<file path="src/rtl/aud_ram_mon_tx_if.sv">
// ---------------------------------------------------------------------------
// aud_ram_mon_tx_if
// Host-side command/response channel of the AUD RAM-monitor sequencer.
//   cmd_*  : one memory command, valid/ready handshake (host -> sequencer)
//   rsp_*  : one response word, valid/ready handshake (sequencer -> host)
// Modports: master = host side, slave = sequencer side.
// ---------------------------------------------------------------------------
interface aud_ram_mon_tx_if;
    logic        cmd_valid_i;
    logic        cmd_ready_o;
    logic        cmd_write_i;
    logic [1:0]  cmd_size_i;
    logic [31:0] cmd_addr_i;
    logic [31:0] cmd_data_i;
    logic        rsp_valid_o;
    logic        rsp_ready_i;
    logic [31:0] rsp_data_o;
    logic        rsp_err_o;

    modport master (
        output cmd_valid_i, cmd_write_i, cmd_size_i, cmd_addr_i, cmd_data_i,
        output rsp_ready_i,
        input  cmd_ready_o,
        input  rsp_valid_o, rsp_data_o, rsp_err_o
    );

    modport slave (
        input  cmd_valid_i, cmd_write_i, cmd_size_i, cmd_addr_i, cmd_data_i,
        input  rsp_ready_i,
        output cmd_ready_o,
        output rsp_valid_o, rsp_data_o, rsp_err_o
    );
endinterface

</file>
<file path="src/rtl/aud_ram_mon_tx.sv">
// ---------------------------------------------------------------------------
// aud_ram_mon_tx
// Command sequencer for AUD RAM-monitor mode. Takes one read/write command
// from the host, serialises it onto the AUD pins, turns the bus around,
// polls the target's ready/busy status, collects read data and returns a
// single response word.
// Ports:
//   clk_sys_i, rst_i : system clock, synchronous active-high reset
//   host             : command/response channel (aud_ram_mon_tx_if.slave)
//   aud_ck_o         : AUD clock (idles high)
//   aud_nsync_o      : frame sync, active low
//   aud_data_o/_oe_o : nibble to target and its pad output enable
//   aud_data_i       : nibble from target
//   busy_o           : high whenever the sequencer is not idle
// ---------------------------------------------------------------------------
module aud_ram_mon_tx #(
    parameter int unsigned g_clk_div = 2,
    parameter int unsigned g_timeout = 1024
) (
    input  logic             clk_sys_i,
    input  logic             rst_i,
    aud_ram_mon_tx_if.slave  host,
    output logic             aud_ck_o,
    output logic             aud_nsync_o,
    output logic [3:0]       aud_data_o,
    output logic             aud_data_oe_o,
    input  logic [3:0]       aud_data_i,
    output logic             busy_o
);

    localparam int unsigned PH_W   = $clog2(g_clk_div) + 1;
    localparam int unsigned BUSY_W = $clog2(g_timeout + 1);

    // Last cycle of the low phase and last cycle of the whole AUD_CK period.
    localparam logic [PH_W-1:0]   PH_LOW_LAST = PH_W'(g_clk_div - 1);
    localparam logic [PH_W-1:0]   PH_LAST     = PH_W'(2 * g_clk_div - 1);
    localparam logic [BUSY_W-1:0] BUSY_MAX    = BUSY_W'(g_timeout);

    typedef enum logic [2:0] {
        S_IDLE, S_SEND, S_TURN, S_WAIT, S_READ, S_RESP
    } state_t;

    state_t            state_q, state_d;
    logic [PH_W-1:0]   ph_q, ph_d;
    logic [4:0]        nib_q, nib_d;
    logic [BUSY_W-1:0] busy_cnt_q, busy_cnt_d;
    logic              wr_q, wr_d;
    logic [1:0]        size_q, size_d;
    logic [31:0]       addr_q, addr_d;
    logic [31:0]       data_q, data_d;
    logic              ck_q, ck_d;
    logic              nsync_q, nsync_d;
    logic [3:0]        dout_q, dout_d;
    logic              oe_q, oe_d;
    logic              rsp_valid_q, rsp_valid_d;
    logic [31:0]       rsp_data_q, rsp_data_d;
    logic              rsp_err_q, rsp_err_d;

    // Nibbles of payload: byte=2, word=4, long=8.
    function automatic logic [4:0] nib_count(input logic [1:0] size);
        case (size)
            2'b00:   return 5'd2;
            2'b01:   return 5'd4;
            default: return 5'd8;
        endcase
    endfunction

    // Nibble k of the outgoing frame: command, 8 address nibbles, then the
    // low N data nibbles of a write, most significant first.
    function automatic logic [3:0] send_nibble(input logic [4:0]  k,
                                               input logic        wr,
                                               input logic [1:0]  size,
                                               input logic [31:0] addr,
                                               input logic [31:0] data);
        logic [31:0] t;
        int          n;
        n = int'(nib_count(size));
        if (k == 5'd0)
            t = {28'd0, wr, 1'b0, size};
        else if (k <= 5'd8)
            t = addr >> (4 * (8 - int'(k)));
        else
            t = data >> (4 * (n - 1 - (int'(k) - 9)));
        return t[3:0];
    endfunction

    logic       period_end;
    logic [4:0] send_total;
    logic [BUSY_W-1:0] busy_inc;

    assign period_end = (ph_q == PH_LAST);
    assign send_total = 5'd9 + (wr_q ? nib_count(size_q) : 5'd0);
    assign busy_inc   = (busy_cnt_q == BUSY_MAX) ? busy_cnt_q : busy_cnt_q + 1'b1;

    // NOTE: every signal driven here gets its default first so no path can
    // leave one unassigned and infer a latch.
    always_comb begin
        state_d     = state_q;
        ph_d        = ph_q;
        nib_d       = nib_q;
        busy_cnt_d  = busy_cnt_q;
        wr_d        = wr_q;
        size_d      = size_q;
        addr_d      = addr_q;
        data_d      = data_q;
        ck_d        = ck_q;
        nsync_d     = nsync_q;
        dout_d      = dout_q;
        oe_d        = oe_q;
        rsp_valid_d = rsp_valid_q;
        rsp_data_d  = rsp_data_q;
        rsp_err_d   = rsp_err_q;

        // AUD_CK generation for all pin-active states. Outputs only move at
        // the falling edge, i.e. on the cycle after period_end.
        if (state_q inside {S_SEND, S_TURN, S_WAIT, S_READ}) begin
            if (period_end) begin
                ph_d = '0;
                ck_d = 1'b0;
            end else begin
                ph_d = ph_q + 1'b1;
                if (ph_q == PH_LOW_LAST)
                    ck_d = 1'b1;
            end
        end

        case (state_q)
            S_IDLE: begin
                if (host.cmd_valid_i) begin
                    if (host.cmd_size_i == 2'b11) begin
                        state_d     = S_RESP;
                        rsp_valid_d = 1'b1;
                        rsp_err_d   = 1'b1;
                        rsp_data_d  = '0;
                    end else begin
                        state_d    = S_SEND;
                        wr_d       = host.cmd_write_i;
                        size_d     = host.cmd_size_i;
                        addr_d     = host.cmd_addr_i;
                        data_d     = host.cmd_data_i;
                        ph_d       = '0;
                        nib_d      = '0;
                        busy_cnt_d = '0;
                        ck_d       = 1'b0;
                        nsync_d    = 1'b0;
                        oe_d       = 1'b1;
                        dout_d     = {host.cmd_write_i, 1'b0, host.cmd_size_i};
                        rsp_data_d = '0;
                        rsp_err_d  = 1'b0;
                    end
                end
            end

            S_SEND: begin
                if (period_end) begin
                    if (nib_q == send_total - 5'd1) begin
                        state_d = S_TURN;
                        nsync_d = 1'b1;
                        oe_d    = 1'b0;
                        dout_d  = '0;
                    end else begin
                        nib_d  = nib_q + 5'd1;
                        dout_d = send_nibble(nib_q + 5'd1, wr_q, size_q, addr_q, data_q);
                    end
                end
            end

            S_TURN: begin
                if (period_end) begin
                    state_d    = S_WAIT;
                    busy_cnt_d = '0;
                end
            end

            S_WAIT: begin
                if (period_end) begin
                    if (aud_data_i == 4'b0000) begin
                        busy_cnt_d = busy_inc;
                        if (busy_inc == BUSY_MAX) begin
                            state_d     = S_RESP;
                            ck_d        = 1'b1;
                            rsp_valid_d = 1'b1;
                            rsp_err_d   = 1'b1;
                            rsp_data_d  = '0;
                        end
                    end else if (aud_data_i == 4'b0001) begin
                        busy_cnt_d = '0;
                        if (wr_q) begin
                            state_d     = S_RESP;
                            ck_d        = 1'b1;
                            rsp_valid_d = 1'b1;
                            rsp_err_d   = 1'b0;
                        end else begin
                            state_d = S_READ;
                            nib_d   = '0;
                        end
                    end else begin
                        // Anything but busy/ready is a protocol error.
                        state_d     = S_RESP;
                        ck_d        = 1'b1;
                        rsp_valid_d = 1'b1;
                        rsp_err_d   = 1'b1;
                        rsp_data_d  = '0;
                    end
                end
            end

            S_READ: begin
                if (period_end) begin
                    rsp_data_d = {rsp_data_q[27:0], aud_data_i};
                    if (nib_q == nib_count(size_q) - 5'd1) begin
                        state_d     = S_RESP;
                        ck_d        = 1'b1;
                        rsp_valid_d = 1'b1;
                        rsp_err_d   = 1'b0;
                    end else begin
                        nib_d = nib_q + 5'd1;
                    end
                end
            end

            S_RESP: begin
                if (host.rsp_ready_i) begin
                    state_d     = S_IDLE;
                    rsp_valid_d = 1'b0;
                end
            end

            default: state_d = S_IDLE;
        endcase
    end

    // NOTE: state is updated with non-blocking assignments so every register
    // samples the pre-edge value of every other register.
    always_ff @(posedge clk_sys_i) begin
        if (rst_i) begin
            state_q     <= S_IDLE;
            ph_q        <= '0;
            nib_q       <= '0;
            busy_cnt_q  <= '0;
            ck_q        <= 1'b1;
            nsync_q     <= 1'b1;
            dout_q      <= '0;
            oe_q        <= 1'b0;
            rsp_valid_q <= 1'b0;
            rsp_data_q  <= '0;
            rsp_err_q   <= 1'b0;
        end else begin
            state_q     <= state_d;
            ph_q        <= ph_d;
            nib_q       <= nib_d;
            busy_cnt_q  <= busy_cnt_d;
            ck_q        <= ck_d;
            nsync_q     <= nsync_d;
            dout_q      <= dout_d;
            oe_q        <= oe_d;
            rsp_valid_q <= rsp_valid_d;
            rsp_data_q  <= rsp_data_d;
            rsp_err_q   <= rsp_err_d;
        end
    end

    // NOTE: the latched command is only read after a fresh accept overwrites
    // it, so these datapath registers carry no reset.
    always_ff @(posedge clk_sys_i) begin
        wr_q   <= wr_d;
        size_q <= size_d;
        addr_q <= addr_d;
        data_q <= data_d;
    end

    assign host.cmd_ready_o = (state_q == S_IDLE);
    assign host.rsp_valid_o = rsp_valid_q;
    assign host.rsp_data_o  = rsp_data_q;
    assign host.rsp_err_o   = rsp_err_q;
    assign aud_ck_o         = ck_q;
    assign aud_nsync_o      = nsync_q;
    assign aud_data_o       = dout_q;
    assign aud_data_oe_o    = oe_q;
    assign busy_o           = (state_q != S_IDLE);

endmodule

</file>
<file path="src/flat_wrapper.sv">
// flat-port wrapper written by rule: the top's interface ports become plain ports
module aud_ram_mon_tx_flat 
#(
    parameter int unsigned g_clk_div = 2,
    parameter int unsigned g_timeout = 1024
)
  (clk_sys_i, rst_i, aud_ck_o, aud_nsync_o, aud_data_o, aud_data_oe_o, aud_data_i, busy_o, host_cmd_valid_i, host_cmd_write_i, host_cmd_size_i, host_cmd_addr_i, host_cmd_data_i, host_rsp_ready_i, host_cmd_ready_o, host_rsp_valid_o, host_rsp_data_o, host_rsp_err_o);
  aud_ram_mon_tx_if host_i ();
  input  logic clk_sys_i;
  input  logic rst_i;
  output logic aud_ck_o;
  output logic aud_nsync_o;
  output logic [3:0] aud_data_o;
  output logic aud_data_oe_o;
  input  logic [3:0] aud_data_i;
  output logic busy_o;
  input wire logic [$bits(host_i.cmd_valid_i)-1:0] host_cmd_valid_i;
  input wire logic [$bits(host_i.cmd_write_i)-1:0] host_cmd_write_i;
  input wire logic [$bits(host_i.cmd_size_i)-1:0] host_cmd_size_i;
  input wire logic [$bits(host_i.cmd_addr_i)-1:0] host_cmd_addr_i;
  input wire logic [$bits(host_i.cmd_data_i)-1:0] host_cmd_data_i;
  input wire logic [$bits(host_i.rsp_ready_i)-1:0] host_rsp_ready_i;
  output wire logic [$bits(host_i.cmd_ready_o)-1:0] host_cmd_ready_o;
  output wire logic [$bits(host_i.rsp_valid_o)-1:0] host_rsp_valid_o;
  output wire logic [$bits(host_i.rsp_data_o)-1:0] host_rsp_data_o;
  output wire logic [$bits(host_i.rsp_err_o)-1:0] host_rsp_err_o;
  assign host_i.cmd_valid_i = host_cmd_valid_i;
  assign host_i.cmd_write_i = host_cmd_write_i;
  assign host_i.cmd_size_i = host_cmd_size_i;
  assign host_i.cmd_addr_i = host_cmd_addr_i;
  assign host_i.cmd_data_i = host_cmd_data_i;
  assign host_i.rsp_ready_i = host_rsp_ready_i;
  assign host_cmd_ready_o = host_i.cmd_ready_o;
  assign host_rsp_valid_o = host_i.rsp_valid_o;
  assign host_rsp_data_o = host_i.rsp_data_o;
  assign host_rsp_err_o = host_i.rsp_err_o;
  aud_ram_mon_tx #(.g_clk_div(g_clk_div), .g_timeout(g_timeout)) u_core (.clk_sys_i(clk_sys_i), .rst_i(rst_i), .host(host_i), .aud_ck_o(aud_ck_o), .aud_nsync_o(aud_nsync_o), .aud_data_o(aud_data_o), .aud_data_oe_o(aud_data_oe_o), .aud_data_i(aud_data_i), .busy_o(busy_o));
endmodule
</file>
<file path="config.mk">
export PLATFORM = ihp-sg13g2
export DESIGN_NAME = aud_ram_mon_tx_flat
export DESIGN_NICKNAME = d
export VERILOG_FILES = /design/src/rtl/aud_ram_mon_tx_if.sv /design/src/rtl/aud_ram_mon_tx.sv /design/src/flat_wrapper.sv
export SDC_FILE = /design/constraint.sdc
export NUM_CORES = 1
export LEC_CHECK = 0
export ABC_AREA = 1
export ABC_CLOCK_PERIOD_IN_PS = 3300
export BUFFER_PORTS_ARGS = -buffer_cell sg13g2_buf_4
export CAP_MARGIN = 0
export CELL_PAD_IN_SITES_DETAIL_PLACEMENT = 1
export CELL_PAD_IN_SITES_GLOBAL_PLACEMENT = 2
export CORE_MARGIN = 25
export CORE_UTILIZATION = 41
export CTS_CLUSTER_SIZE = 7
export DETAILED_ROUTE_END_ITERATION = 10
export GPL_TIMING_DRIVEN = 1
export HOLD_SLACK_MARGIN = 0.06
export PLACE_DENSITY = 0.89
export SYNTH_ARGS = -nofsm -noshare
export SYNTH_HDL_FRONTEND = slang
export SYNTH_SLANG_ARGS = --single-unit
</file>
<file path="constraint.sdc">
create_clock -name clk_sys_i -period 3.3 [get_ports clk_sys_i]
set_clock_uncertainty 0.1 [all_clocks]
set_input_delay 0.66 -clock clk_sys_i [delete_from_list [all_inputs] [get_ports clk_sys_i]]
set_output_delay 0.66 -clock clk_sys_i [all_outputs]
set_load 0.005 [all_outputs]
</file>
* Word-level counts from Yosys, hierarchy flattened
Index checks and enable logic that the tools add are counted.
Word-level totals: bits of input ports 75, bits in registers 129
Cells by class: reductions and logical operators 20, add/sub/neg operators 10, multiplexer cells 102, equality and inequality tests 33, shift operators 2, bitwise gates (word level) 1, order comparisons 1
Operators with widths (number):
- $mux 32 | 6
- $pmux 32 s3 | 1
- $mux 11 | 7
- $mux 5 | 15
- $shr 32x32->4 | 2
- $mux 1 | 40
- $mux 3 | 11
- $pmux 11 s3 | 1
- $sub 30x30->30 | 1
- $mux 4 | 7
- $eq 11x11->1 const B | 2
- $ne 2x2->1 const B | 10
- $pmux 5 s4 | 1
- $pmux 3 s6 | 1
- $reduce_and 9->1 | 2
- $pmux 4 s2 | 2
- $reduce_and 6->1 | 2
- $reduce_bool 4->1 | 3
- $add 11x1->11 const B | 1
- $reduce_and 11->1 | 1
- $eq 5x5->1 | 2
- $mux 2 | 5
- $ne 2x1->1 const B | 5
- $sub 5x1->5 const B | 2
- other kinds (29) | 39

* Logic depth before layout (Yosys ltp)
Gate-level depths: netlist of the first run.
depth after elaboration 17, mapped depth 17, depth with buffers taken out 15

* Worst setup path before layout of the first run
OpenSTA, ideal clock, no wires.
path type input to register, start input aud_data_i[2], end register u_core.nib_q[4], arrival 1.519 ns, library setup time 0.130 ns, required time 3.070 ns, cell stages on the path 9, slack 1.551 ns, cell sequence nor3_1 -> nand2_1 -> nor2_1 -> nor2b_1 -> nor4_1 -> nand2_1 -> inv_2 -> a21oi_1 -> nor3_1
Between the ends: word-level cells in the longest chain between the ends 3
Ends and longest elaborated chain:
- from (decl) | line flat_wrapper.sv:15 | input logic [3:0] aud_data_i;
- $eq 4x1->1 or $logic_not 4->1 (tied branches) | line aud_ram_mon_tx.sv:186, aud_ram_mon_tx.sv:177
- $ne 2x2->1 (no source line)
- $reduce_and 11->1 (no source line) (*)
- to (signal assigned) | line aud_ram_mon_tx.sv:251 | nib_q <= nib_d;
- to (decl) | line aud_ram_mon_tx.sv:45 | logic [4:0] nib_q, nib_d;
Mark *: on every way between the ends. The rest lies on a longest branch, timed or not. A chain may end at the register's enable or synchronous reset.

* Worst setup path after layout of the first run
start register u_core.busy_cnt_q[0], end register u_core.rsp_data_q[28] (netlist: u_core.host.rsp_data_o[28])
Between the ends: word-level cells in the longest chain between the ends 5
Ends and longest elaborated chain:
- from (decl) | line aud_ram_mon_tx.sv:46 | logic [BUSY_W-1:0] busy_cnt_q, busy_cnt_d;
- from (signal assigned) | line aud_ram_mon_tx.sv:252 | busy_cnt_q <= busy_cnt_d;
- $add 11x1->11 or $eq 11x11->1 (tied branches) | line aud_ram_mon_tx.sv:93 | assign busy_inc = (busy_cnt_q == BUSY_MAX) ? busy_cnt_q : busy_cnt_q + 1'b1;
- $mux 11 (*) | line aud_ram_mon_tx.sv:93
- $eq 11x11->1 (*) | line aud_ram_mon_tx.sv:179 | if (busy_inc == BUSY_MAX) begin
- $ne 3x3->1 (no source line) (*)
- $reduce_and 6->1 (no source line) (*)
- to (signal assigned) | line aud_ram_mon_tx.sv:258 | rsp_data_q <= rsp_data_d;
- to (decl) | line aud_ram_mon_tx.sv:56 | logic [31:0] rsp_data_q, rsp_data_d;
Marks and branches as above.

==> results of run 1 <==
[synthesized netlist by cell type, types with 13 or more instances]
master    count
nand3_1      19
nor2_1       67
o21ai_1      51
nor3_1       13
nand2b_1     18
mux2_1       52
nand2_1      98
a21oi_1      56
buf_1        29
nor3_2       33
inv_1        57
dfrbpq_1    129
nor2_2       46
nor2b_1      44
[per-layer routing]
metal	vias up	wire, um
Metal1	3134	-
Metal2	2491	15370
Metal3	30	12010
Metal4	0	113
Metal5	-	0
[worst max-delay path, stage by stage, from the launching register on]
cell	delay, ns
dfrbpq_1	0.24
nand2_2	0.09
nor3_2	0.11
nand4_1	0.25
nor3_2	0.17
nand2_1	0.09
xnor2_1	0.11
nand3_1	0.17
nand2_2	0.12
nand2_2	0.25
buf_1	0.22
buf_1	0.23
nor2_2	0.09
nor3_2	0.05
[where the power goes]
part | internal [mW] | switching [mW] | total (mW)
logic | 1.02 | 1.09 | 2.11
clock network | 1.43 | 0.578 | 2.01
registers | 3.03 | 0.280 | 3.31
[stage by stage]
step	power (mW)	setup slack (ns)	hold slack, ns
after floorplan	4.800	1.551	0.1765
after global placement	5.410	0.9035	0.1918
after detailed placement	5.459	0.8260	0.1963
after CTS	7.512	0.8433	0.2047
after global routing	7.848	0.6396	0.2191
final	7.433	0.8788	0.1980
[path summary, 6_finish.rpt]
check                     startpoint                    endpoint
max             u_core.busy_cnt_q[0]  u_core.host.rsp_data_o[28]
min          u_core.host.rsp_valid_o     u_core.host.rsp_valid_o
max reg2reg     u_core.busy_cnt_q[0]  u_core.host.rsp_data_o[28]
min reg2reg  u_core.host.rsp_valid_o     u_core.host.rsp_valid_o
[registers in the layout, indices dropped and copies added, names as in the netlist, 2 cells and up]
signal	cells
u_core.busy_cnt_q	11
u_core.addr_q	32
u_core.nib_q	5
u_core.host.rsp_data_o	32
u_core.size_q	2
u_core.data_q	32
u_core.ph_q	2
u_core.aud_data_o	4
u_core.state_q	3
[kinds of logic (layout without fill, tap and decap cells)]
kind of cell,count (synthesis),in the layout,synth area share
buffers and inverters,101,276,0.06682
flip-flops,129,129,0.4973
XOR/XNOR,8,8,0.009138
other,1,129,0.0005711
multiplexers,52,52,0.07425
AO/OA/AOI/OAI,124,124,0.09264
AND/OR/NAND/NOR,357,357,0.2593
[layout make-up]
type | count | area, sq um | area share
clock buffers | 49 | 1504 | 0.08999
inverters | 60 | 362.9 | 0.02171
repair buffers | 166 | 2054 | 0.1229
flip-flops and latches | 129 | 6320 | 0.3781
multi-input cells | 541 | 5532 | 0.3310
clock inverters | 1 | 5.443 | 0.0003257
tie cells | 129 | 936.2 | 0.05601
==> flow_metrics.tcl, run 1 <==
set metrics [dict create \
    status "finished, violations left" \
    violations_in_the_final_reports "fanout limit" \
    setup_viol_count_final 0 \
    postCtsSetupBuffers 0 \
    worstSetupEndpointType "flip-flop" \
    boundaryPins 118 \
    route.vias.total 5655 \
    post_cts_hold_buffer_count 0 \
    initial_core_util 0.4172 \
    grt_antenna_before_repair 0 \
    detailed_place.area_sq_mm 0.01520 \
    nWellTaps 0 \
    grt.busiest_layer "Metal2" \
    hold-path-cell-count 2 \
    synth_seq_cells 129 \
    viasPerCell 5.260 \
    post-place-cells 1025 \
    design.die.area_sq_mm 0.05110 \
    detail_route.wl_per_cell_um 25.57 \
    mostFrequentLayoutCells "dfrbpq_1 (129), tiehi (129), buf_4 (117)" \
    tritoncts.num_buffers 49 \
    clockBufferDepth 3 \
    hold_path_class "reg2reg" \
    cts.reportedPaths.clkPinSlew_ns 0.02 \
    yosysUniqueCellTypes 34 \
    drc_errors 0 \
    drive_gt1_frac 0.2353 \
    drt_first_pass_iters 4 \
    timing.final.hold_violations 0 \
    place.port_buffers 117 \
    groute.usage.overall 0.07281 \
    nNetsFinal 1151 \
    max_slew_margin 0.8532 \
    mappedNetlistArea_sq_mm 0.01271 \
    synth.avg_cell_area_sq_um 16.46 \
    yosysWarnings 1 \
    worstPathMaxFanout 8 \
    rows 46 \
    post_synth_main_area_contributors "dfrbpq_1 (50%), mux2_1 (7.4%), nand2_1 (5.6%)" \
    vdd_ir_drop_max_v 0.004515 \
    layout-area-overhead-vs-synth_pct 31.53 \
    gr-usage-metal2 0.1841 \
    die_height_um 226.1 \
    n_fill_cell 2016 \
    globalplace.congestion 0.5357 \
    r2r_cells 13 \
    layout.core_utilization 0.5487 \
    total_grt_overflow 0 \
    core-area_sq_mm 0.03046 \
    drt_iter0_drc 187 \
    maxCapViolations 0 \
    count_of_nets_left_with_antenna_violations_after_detail_routing 0 \
    final_standard_cell_count_with_taps_included_and_fillers_excluded 1075 \
    ys_dominant_reg_cell "dfrbpq_1" \
    first_global_vias 6339 \
    clock_sink_count 129 \
    worst-endpoint-required_ns 3.44 \
    place_hpwl_um 21750 \
    grtUsagemetal3 0.1145 \
    post-synth-top-area-fraction 0.4973 \
    postSynthCellCount 772 \
    r2r_setup_slack_ns 0.88 \
    clk-insertion-delay-late_ns 0.37 \
    final_min_period_over_clock_period 0.7337 \
    p_leak_nw 877.9 \
    worst_ep_arrival_time_ns 2.56 \
    cts_tree "built" \
    timing.setup.tns_ns 0 \
    wirelength_um 27490 \
    maxClockFrequency_mhz 413.0 \
    grt_start_max_net_pins 17 \
    slew_viol_final 0 \
    cp_launch_type "flip-flop" \
    postCtsResizedCells 0 \
    groute.layer.metal4.usage 0 \
    grt_first_pass_wirelength_um 43050 \
    cts_htree_levels 5 \
    grt_setup_unrepaired "no" \
    synth.yosys.seq_area_share 0.4973 \
    final_area_sq_mm 0.01671 \
    setup.worst_path.class "reg2reg" \
    cell_accounting_for_the_most_synthesized_area "dfrbpq_1" \
    clock_tree.root_cell "buf_8" \
    max_fanout_violation_count 1 \
    die_x_um 226.1 \
    worst_pin_slew_ns 0.3680 \
    antenna_cells 0 \
    final.min_clock_period_ns 2.421 \
    pwr_cell_area_mw_per_mm2 444.7 \
]
Note: power is estimated with default switching activity, not from simulation.
==> run 2: changes to the inputs <==
--- a/config.mk
+++ b/config.mk
@@ -5,19 +5,19 @@
 export SDC_FILE = /design/constraint.sdc
 export NUM_CORES = 1
 export LEC_CHECK = 0
-export ABC_AREA = 1
-export ABC_CLOCK_PERIOD_IN_PS = 3300
+export ABC_AREA = 0
+export ABC_CLOCK_PERIOD_IN_PS = 2300
 export BUFFER_PORTS_ARGS = -buffer_cell sg13g2_buf_4
 export CAP_MARGIN = 0
 export CELL_PAD_IN_SITES_DETAIL_PLACEMENT = 1
 export CELL_PAD_IN_SITES_GLOBAL_PLACEMENT = 2
 export CORE_MARGIN = 25
-export CORE_UTILIZATION = 41
+export CORE_UTILIZATION = 39
 export CTS_CLUSTER_SIZE = 7
 export DETAILED_ROUTE_END_ITERATION = 10
 export GPL_TIMING_DRIVEN = 1
 export HOLD_SLACK_MARGIN = 0.06
-export PLACE_DENSITY = 0.89
+export PLACE_DENSITY = 0.83
 export SYNTH_ARGS = -nofsm -noshare
 export SYNTH_HDL_FRONTEND = slang
 export SYNTH_SLANG_ARGS = --single-unit
==> constraint.sdc (replaced) <==
create_clock -name clk_sys_i -period 2.3 [get_ports clk_sys_i]
set_clock_uncertainty 0.1 [all_clocks]
set_input_delay 0.46 -clock clk_sys_i [delete_from_list [all_inputs] [get_ports clk_sys_i]]
set_output_delay 0.46 -clock clk_sys_i [all_outputs]
set_load 0.005 [all_outputs]
==> run 2 against run 1 <==
  * The run still ends with fanout limit unresolved
  * Cell count is 9.4% lower
  * Register-to-register slack got worse by 0.56 ns
  * Clock power is 44% higher
==> flow_metrics.tcl, run 2 <==
set metrics [dict create \
    fin_total_pwr_mw 8.835 \
    final_min_period_over_clock_period 0.8631 \
    yosysUniqueCellTypes 33 \
    die_x_um 227.9 \
    worstPathMaxFanout 8 \
    metal2Wirelength_um 15460 \
    worst_pin_slew_ns 0.4960 \
    setup.worst_path.class "reg2reg" \
    initial_core_util 0.4007 \
    postCtsResizedCells 0 \
    route.vias.total 5688 \
    post_cts_hold_buffer_count 0 \
    cts_htree_levels 5 \
    p_leak_nw 928.7 \
    slew_viol_final 0 \
    cts.reportedPaths.clkPinSlew_ns 0.03 \
    n_fill_cell 2000 \
    rows 46 \
    violations_in_the_final_reports "fanout limit" \
    die_height_um 227.9 \
    detail_route.wl_per_cell_um 29.72 \
    post-synth-top-area-fraction 0.5121 \
    design.die.area_sq_mm 0.05193 \
    final.min_clock_period_ns 1.985 \
    regArea_sq_mm 0.006320 \
    layout.core_utilization 0.5316 \
    cp_launch_type "flip-flop" \
    internal-power_mw 6.899 \
    globalplace.congestion 0.5596 \
    status "finished, violations left" \
    viasPerCell 5.840 \
    worstSetupEndpointType "flip-flop" \
    total_grt_overflow 0 \
    count_of_nets_left_with_antenna_violations_after_detail_routing 0 \
    clockBufferDepth 3 \
    wirelength_um 28950 \
    mappedNetlistArea_sq_mm 0.01234 \
    clkPwrFrac 0.329 \
    yosysWarnings 1 \
    setup_viol_count_final 0 \
    maxClockFrequency_mhz 503.8 \
    first_global_vias 6304 \
    net-switching-power_mw 1.935 \
    power_switching_share 0.2190 \
    timing.setup.tns_ns 0 \
    grt_start_max_net_pins 17 \
    drc_errors 0 \
    groute.usage.overall 0.07596 \
    synth.most_common_cell "dfrbpq_1" \
    post_synth_main_area_contributors "dfrbpq_1 (51%), mux2_1 (11%), a21oi_1 (5.7%)" \
    max_fanout_violation_count 1 \
    place.port_buffers 117 \
    grt_first_pass_wirelength_um 44870 \
    worst-endpoint-required_ns 2.44 \
    vdd_ir_drop_max_v 0.01097 \
    timing.final.hold_violations 0 \
    r2r_setup_slack_ns 0.31 \
    drt_iter0_drc 294 \
    place_worst_setup_slack_ns 0.2233 \
    final.setup.worst_slack_ns 0.3149 \
    mostFrequentLayoutCells "dfrbpq_1 (129), tiehi (129), buf_4 (118)" \
    maxCapViolations 0 \
    dr_wl_metal3_um 12760 \
    drive_gt1_frac 0.1776 \
    antenna_cells 0 \
    tritoncts.num_buffers 49 \
    synth.avg_cell_area_sq_um 18.37 \
    layout-area-overhead-vs-synth_pct 32.67 \
    postSynthCellCount 672 \
    boundaryPins 118 \
    power.combinational.fraction 0.198 \
    clock_sink_count 129 \
    multi_input_gate_area_in_the_final_layout_sq_mm 0.005347 \
    grt_setup_unrepaired "no" \
    nWellTaps 0 \
    core-area_sq_mm 0.03080 \
    seqPwrFrac 0.473 \
    clk-insertion-delay-late_ns 0.37 \
    synth.yosys.seq_area_share 0.5121 \
    worst_ep_arrival_time_ns 2.12 \
    max_slew_margin 0.8022 \
    clock_tree.root_cell "buf_8" \
    ys_dominant_reg_cell "dfrbpq_1" \
    drt_first_pass_iters 4 \
    netlist_top_cells_count "dfrbpq_1 (129), a21oi_1 (78), mux2_1 (77)" \
    hold_path_class "in2reg" \
    cell_accounting_for_the_most_synthesized_area "dfrbpq_1" \
    place_hpwl_um 22490 \
    grt_antenna_before_repair 0 \
    synth_seq_cells 129 \
    nNetsFinal 1050 \
    metal4WireLength_um 668 \
    pwr_cell_area_mw_per_mm2 539.6 \
    cts_tree "built" \
    postCtsSetupBuffers 0 \
]
-- run 2: cell types whose count changed after synthesis, moves of 11 or more --
cell,change
nor2b_1,-34
o21ai_1,-15
nor2_2,-46
nor3_2,-31
mux2_1,+25
buf_1,+11
nor2_1,-29
inv_1,-40
mux4_1,+11
a21oi_1,+22
nand2_1,-34
nand3_1,+30
-- run 2: through the flow --
stage / std cells / hold WS, ns / instance area (sq um)
2_1_floorplan: 800 / 0.1744 / 13270
3_3_place_gp: 924 / 0.1838 / 14860
3_5_place_dp: 924 / 0.1936 / 14860
4_1_cts: 974 / 0.1590 / 16370
5_1_grt: 974 / 0.1393 / 16370
6_report: 974 / 0.1839 / 16370
-- run 2: final timing paths --
| check | start | end | cells past startpoint |
|---|---|---|---|
| setup / recovery | u_core.state_q[0] | u_core.host.rsp_data_o[12] | 8 |
| hold / removal | host_cmd_addr_i[27] | u_core.addr_q[27] | 2 |
| setup reg to reg | u_core.state_q[0] | u_core.host.rsp_data_o[12] | 8 |
| hold reg to reg | u_core.aud_data_o[2] | u_core.aud_data_o[2] | 2 |
-- run 2: area by class of cell --
type,instances,share of cell area
Sequential cell,129,0.3860
Multi-Input combinational cell,469,0.3266
Timing Repair Buffer,180,0.1324
Clock buffer,49,0.09187
Tie cell,129,0.05718
Inverter,17,0.005652
Clock inverter,1,0.0003324
-- run 2: power by group through the flow --
stage	Combinational, mW	Sequential [mW]	Clock, mW
global route	1.91	4.25	3.06
global placement	1.69	4.19	0
CTS	1.76	4.20	2.95
finish	1.75	4.18	2.90
detailed placement	1.75	4.22	0
floorplan	1.38	4.07	0
-- run 2: worst max-delay path, stage by stage (launching register included) --
cell	delay [ns]
dfrbpq_1	0.19
buf_1	0.16
nand3b_1	0.32
o21ai_1	0.34
or3_1	0.23
buf_1	0.15
buf_1	0.17
nand2_1	0.10
a21oi_1	0.08
-- run 2: kinds of logic (layout without fill, tap and decap cells) --
logic type,after synthesis,after routing,synth area share
simple gates,233,233,0.1661
compound gates,143,143,0.1141
flops,129,129,0.5121
mux,88,88,0.1472
buf+inv,73,247,0.05410
xor+xnor,5,5,0.005881
other cells,1,129,0.0005881
-- run 2: metal layers --
metal,part of all wire,GRT usage
Metal2,0.53,0.1892
Metal3,0.44,0.1207
Metal4,0.023,0.001271
Metal5,0.0018,0
==> run 3: changes to the inputs <==
--- a/config.mk
+++ b/config.mk
@@ -18,6 +18,7 @@
 export GPL_TIMING_DRIVEN = 1
 export HOLD_SLACK_MARGIN = 0.06
 export PLACE_DENSITY = 0.83
+export REMOVE_ABC_BUFFERS = 1
 export SYNTH_ARGS = -nofsm -noshare
 export SYNTH_HDL_FRONTEND = slang
 export SYNTH_SLANG_ARGS = --single-unit
==> run 3 against run 2 <==
  * The flow still finishes with violations (fanout limit)
  * Global-route usage is 0.22 points lower
  * Sequential power hardly changed
  * Setup slack improved by 0.058 ns
  * Utilization is 0.12 points lower
  * Cell count down 0.51%
  * Clock power hardly changed
  * Highest routed layer is now Metal4
  * Register-to-register slack improved by 0.06 ns
  * Die area did not move
  * Maximum frequency is 3.0% higher
==> flow_metrics.tcl, run 3 (synthesized netlist as in run 2, its figures left out) <==
set metrics [dict create \
    topRoutingLayerUsed "Metal4" \
    postCtsResizedCells 0 \
    place_worst_setup_slack_ns 0.2356 \
    critical_path_cell_by_cell "buf_1, nor2b_1, a221oi_1, o21ai_1, a221oi_1, and2_1, a21o_1" \
    route.vias.total 5621 \
    worstSetupEndpointType "flip-flop" \
    r2r_cells 7 \
    antenna_cells 0 \
    drt_iter0_drc 265 \
    layout-area-overhead-vs-synth_pct 32.36 \
    worst_pin_slew_ns 0.5087 \
    die_x_um 227.9 \
    final.min_clock_period_ns 1.927 \
    status "finished, violations left" \
    final_min_period_over_clock_period 0.8377 \
    grt_first_pass_wirelength_um 43700 \
    seqPwrFrac 0.476 \
    reg2reg_to "u_core.nib_q[1]" \
    tritoncts.num_buffers 49 \
    clk-insertion-delay-late_ns 0.37 \
    metal4WireLength_um 400 \
    worstSetupStartpoint "u_core.nib_q[2]" \
    maxClockFrequency_mhz 519.0 \
    post_cts_hold_buffer_count 0 \
    drc_errors 0 \
    groute.usage.overall 0.07374 \
    grt_setup_unrepaired "no" \
    die_height_um 227.9 \
    vdd_ir_drop_max_v 0.004615 \
    pwr_cell_area_mw_per_mm2 537.9 \
    cp_launch_type "flip-flop" \
    critical_path.slowest_cell "a221oi_1" \
    r2r_setup_slack_ns 0.37 \
    worst-endpoint-required_ns 2.45 \
    max_slew_margin 0.7971 \
    p_leak_nw 926.9 \
    place.port_buffers 117 \
    design.die.area_sq_mm 0.05193 \
    fin_total_pwr_mw 8.787 \
    internal-power_mw 6.894 \
    worst_ep_arrival_time_ns 2.07 \
    initial_core_util 0.4007 \
    cts.reportedPaths.clkPinSlew_ns 0.03 \
    count_of_nets_left_with_antenna_violations_after_detail_routing 0 \
    net-switching-power_mw 1.892 \
    worst_r2r_startpoint "u_core.nib_q[2]" \
    worstHoldStart "rst_i" \
    grt_antenna_before_repair 0 \
    postCtsSetupBuffers 0 \
    hold_path_class "in2reg" \
    nWellTaps 0 \
    drt_first_pass_iters 4 \
    grt_start_max_net_pins 17 \
    dr_wl_metal3_um 12710 \
    cts_tree "built" \
    slew_viol_final 0 \
    rows 46 \
    total_grt_overflow 0 \
    timing.critical_path.mode_cell "a221oi_1" \
    final.setup.worst_slack_ns 0.3733 \
    clock_tree.root_cell "buf_8" \
    drive_gt1_frac 0.1775 \
    cp-endpoint "u_core.nib_q[1]" \
    power_switching_share 0.2154 \
    n_fill_cell 2014 \
    power.combinational.fraction 0.196 \
    nNetsFinal 1045 \
    globalplace.congestion 0.5600 \
    place_hpwl_um 22200 \
    worstPathMaxFanout 8 \
    timing.final.hold_violations 0 \
    clock_sink_count 129 \
    setup_viol_count_final 0 \
    core-area_sq_mm 0.03080 \
    cts_htree_levels 5 \
    boundaryPins 118 \
    first_global_vias 6281 \
    violations_in_the_final_reports "fanout limit" \
    wirelength_um 28110 \
    clkPwrFrac 0.328 \
    maxCapViolations 0 \
    clockBufferDepth 3 \
    max_fanout_violation_count 1 \
    critical_path.max_stage_delay_ns 0.44 \
    viasPerCell 5.801 \
    mostFrequentLayoutCells "dfrbpq_1 (129), tiehi (129), buf_4 (118)" \
    metal2Wirelength_um 15010 \
    setup.worst_path.class "reg2reg" \
    detail_route.wl_per_cell_um 29.01 \
]
run 3: metrics by stage:
step | utilization | hold WS (ns) | instance area (sq um) | std cells | TNS [ns]
detailed placement | 0.4814 | 0.1945 | 14830 | 919 | 0
global route | 0.5304 | 0.1290 | 16340 | 969 | 0
CTS | 0.5304 | 0.1382 | 16340 | 969 | 0
floorplan | - | 0.1741 | 12700 | 744 | -93.55
finish | 0.5304 | 0.1493 | 16340 | 969 | 0
global placement | 0.4814 | 0.1888 | 14830 | 919 | 0
run 3: power by group through the flow:
stage          clock network, mW  registers (mW)  logic [mW]
4_1_cts                     2.92            4.20        1.74
2_1_floorplan                  0            4.13        1.30
5_1_grt                     3.04            4.25        1.89
6_report                    2.88            4.19        1.72
3_5_place_dp                   0            4.22        1.72
3_3_place_gp                   0            4.19        1.68
run 3: layout make-up:
type / instances / area [sq um] / area share
sequential: 129 / 6320 / 0.3869
inverter: 17 / 92.53 / 0.005665
multi-input combinational: 469 / 5347 / 0.3273
tie: 129 / 936.2 / 0.05731
timing repair buffer: 175 / 2130 / 0.1304
clock inverter: 1 / 5.443 / 0.0003332
clock buffer: 49 / 1504 / 0.09208
run 3: worst min-delay path by stage:
| stage | end | slack (ns) | cells after the start |
|---|---|---|---|
| 2_1_floorplan | u_core.host.rsp_data_o[28] | 0.17 | 2 |
| 3_5_place_dp | u_core.host.rsp_data_o[31] | 0.19 | 2 |
| 4_1_cts | u_core.busy_cnt_q[6] | 0.14 | 2 |
| 3_3_place_gp | u_core.host.rsp_data_o[30] | 0.19 | 2 |
| 6_report | u_core.busy_cnt_q[1] | 0.15 | 2 |
| 5_1_grt | u_core.busy_cnt_q[1] | 0.13 | 2 |
run 3: critical path: cells and delay by family, from the launching register on:
| kind | cells | cell delay [ns] |
|---|---|---|
| AO/OA/AOI/OAI | 4 | 0.96 |
| buffers and inverters | 1 | 0.18 |
| AND/OR/NAND/NOR | 2 | 0.33 |
| flip-flops | 1 | 0.23 |
run 3: layer usage:
layer   track usage  up-vias
Metal5            0        -
Metal4            0        0
Metal3       0.1203       49
Metal2       0.1808     2607
Metal1            -     2965
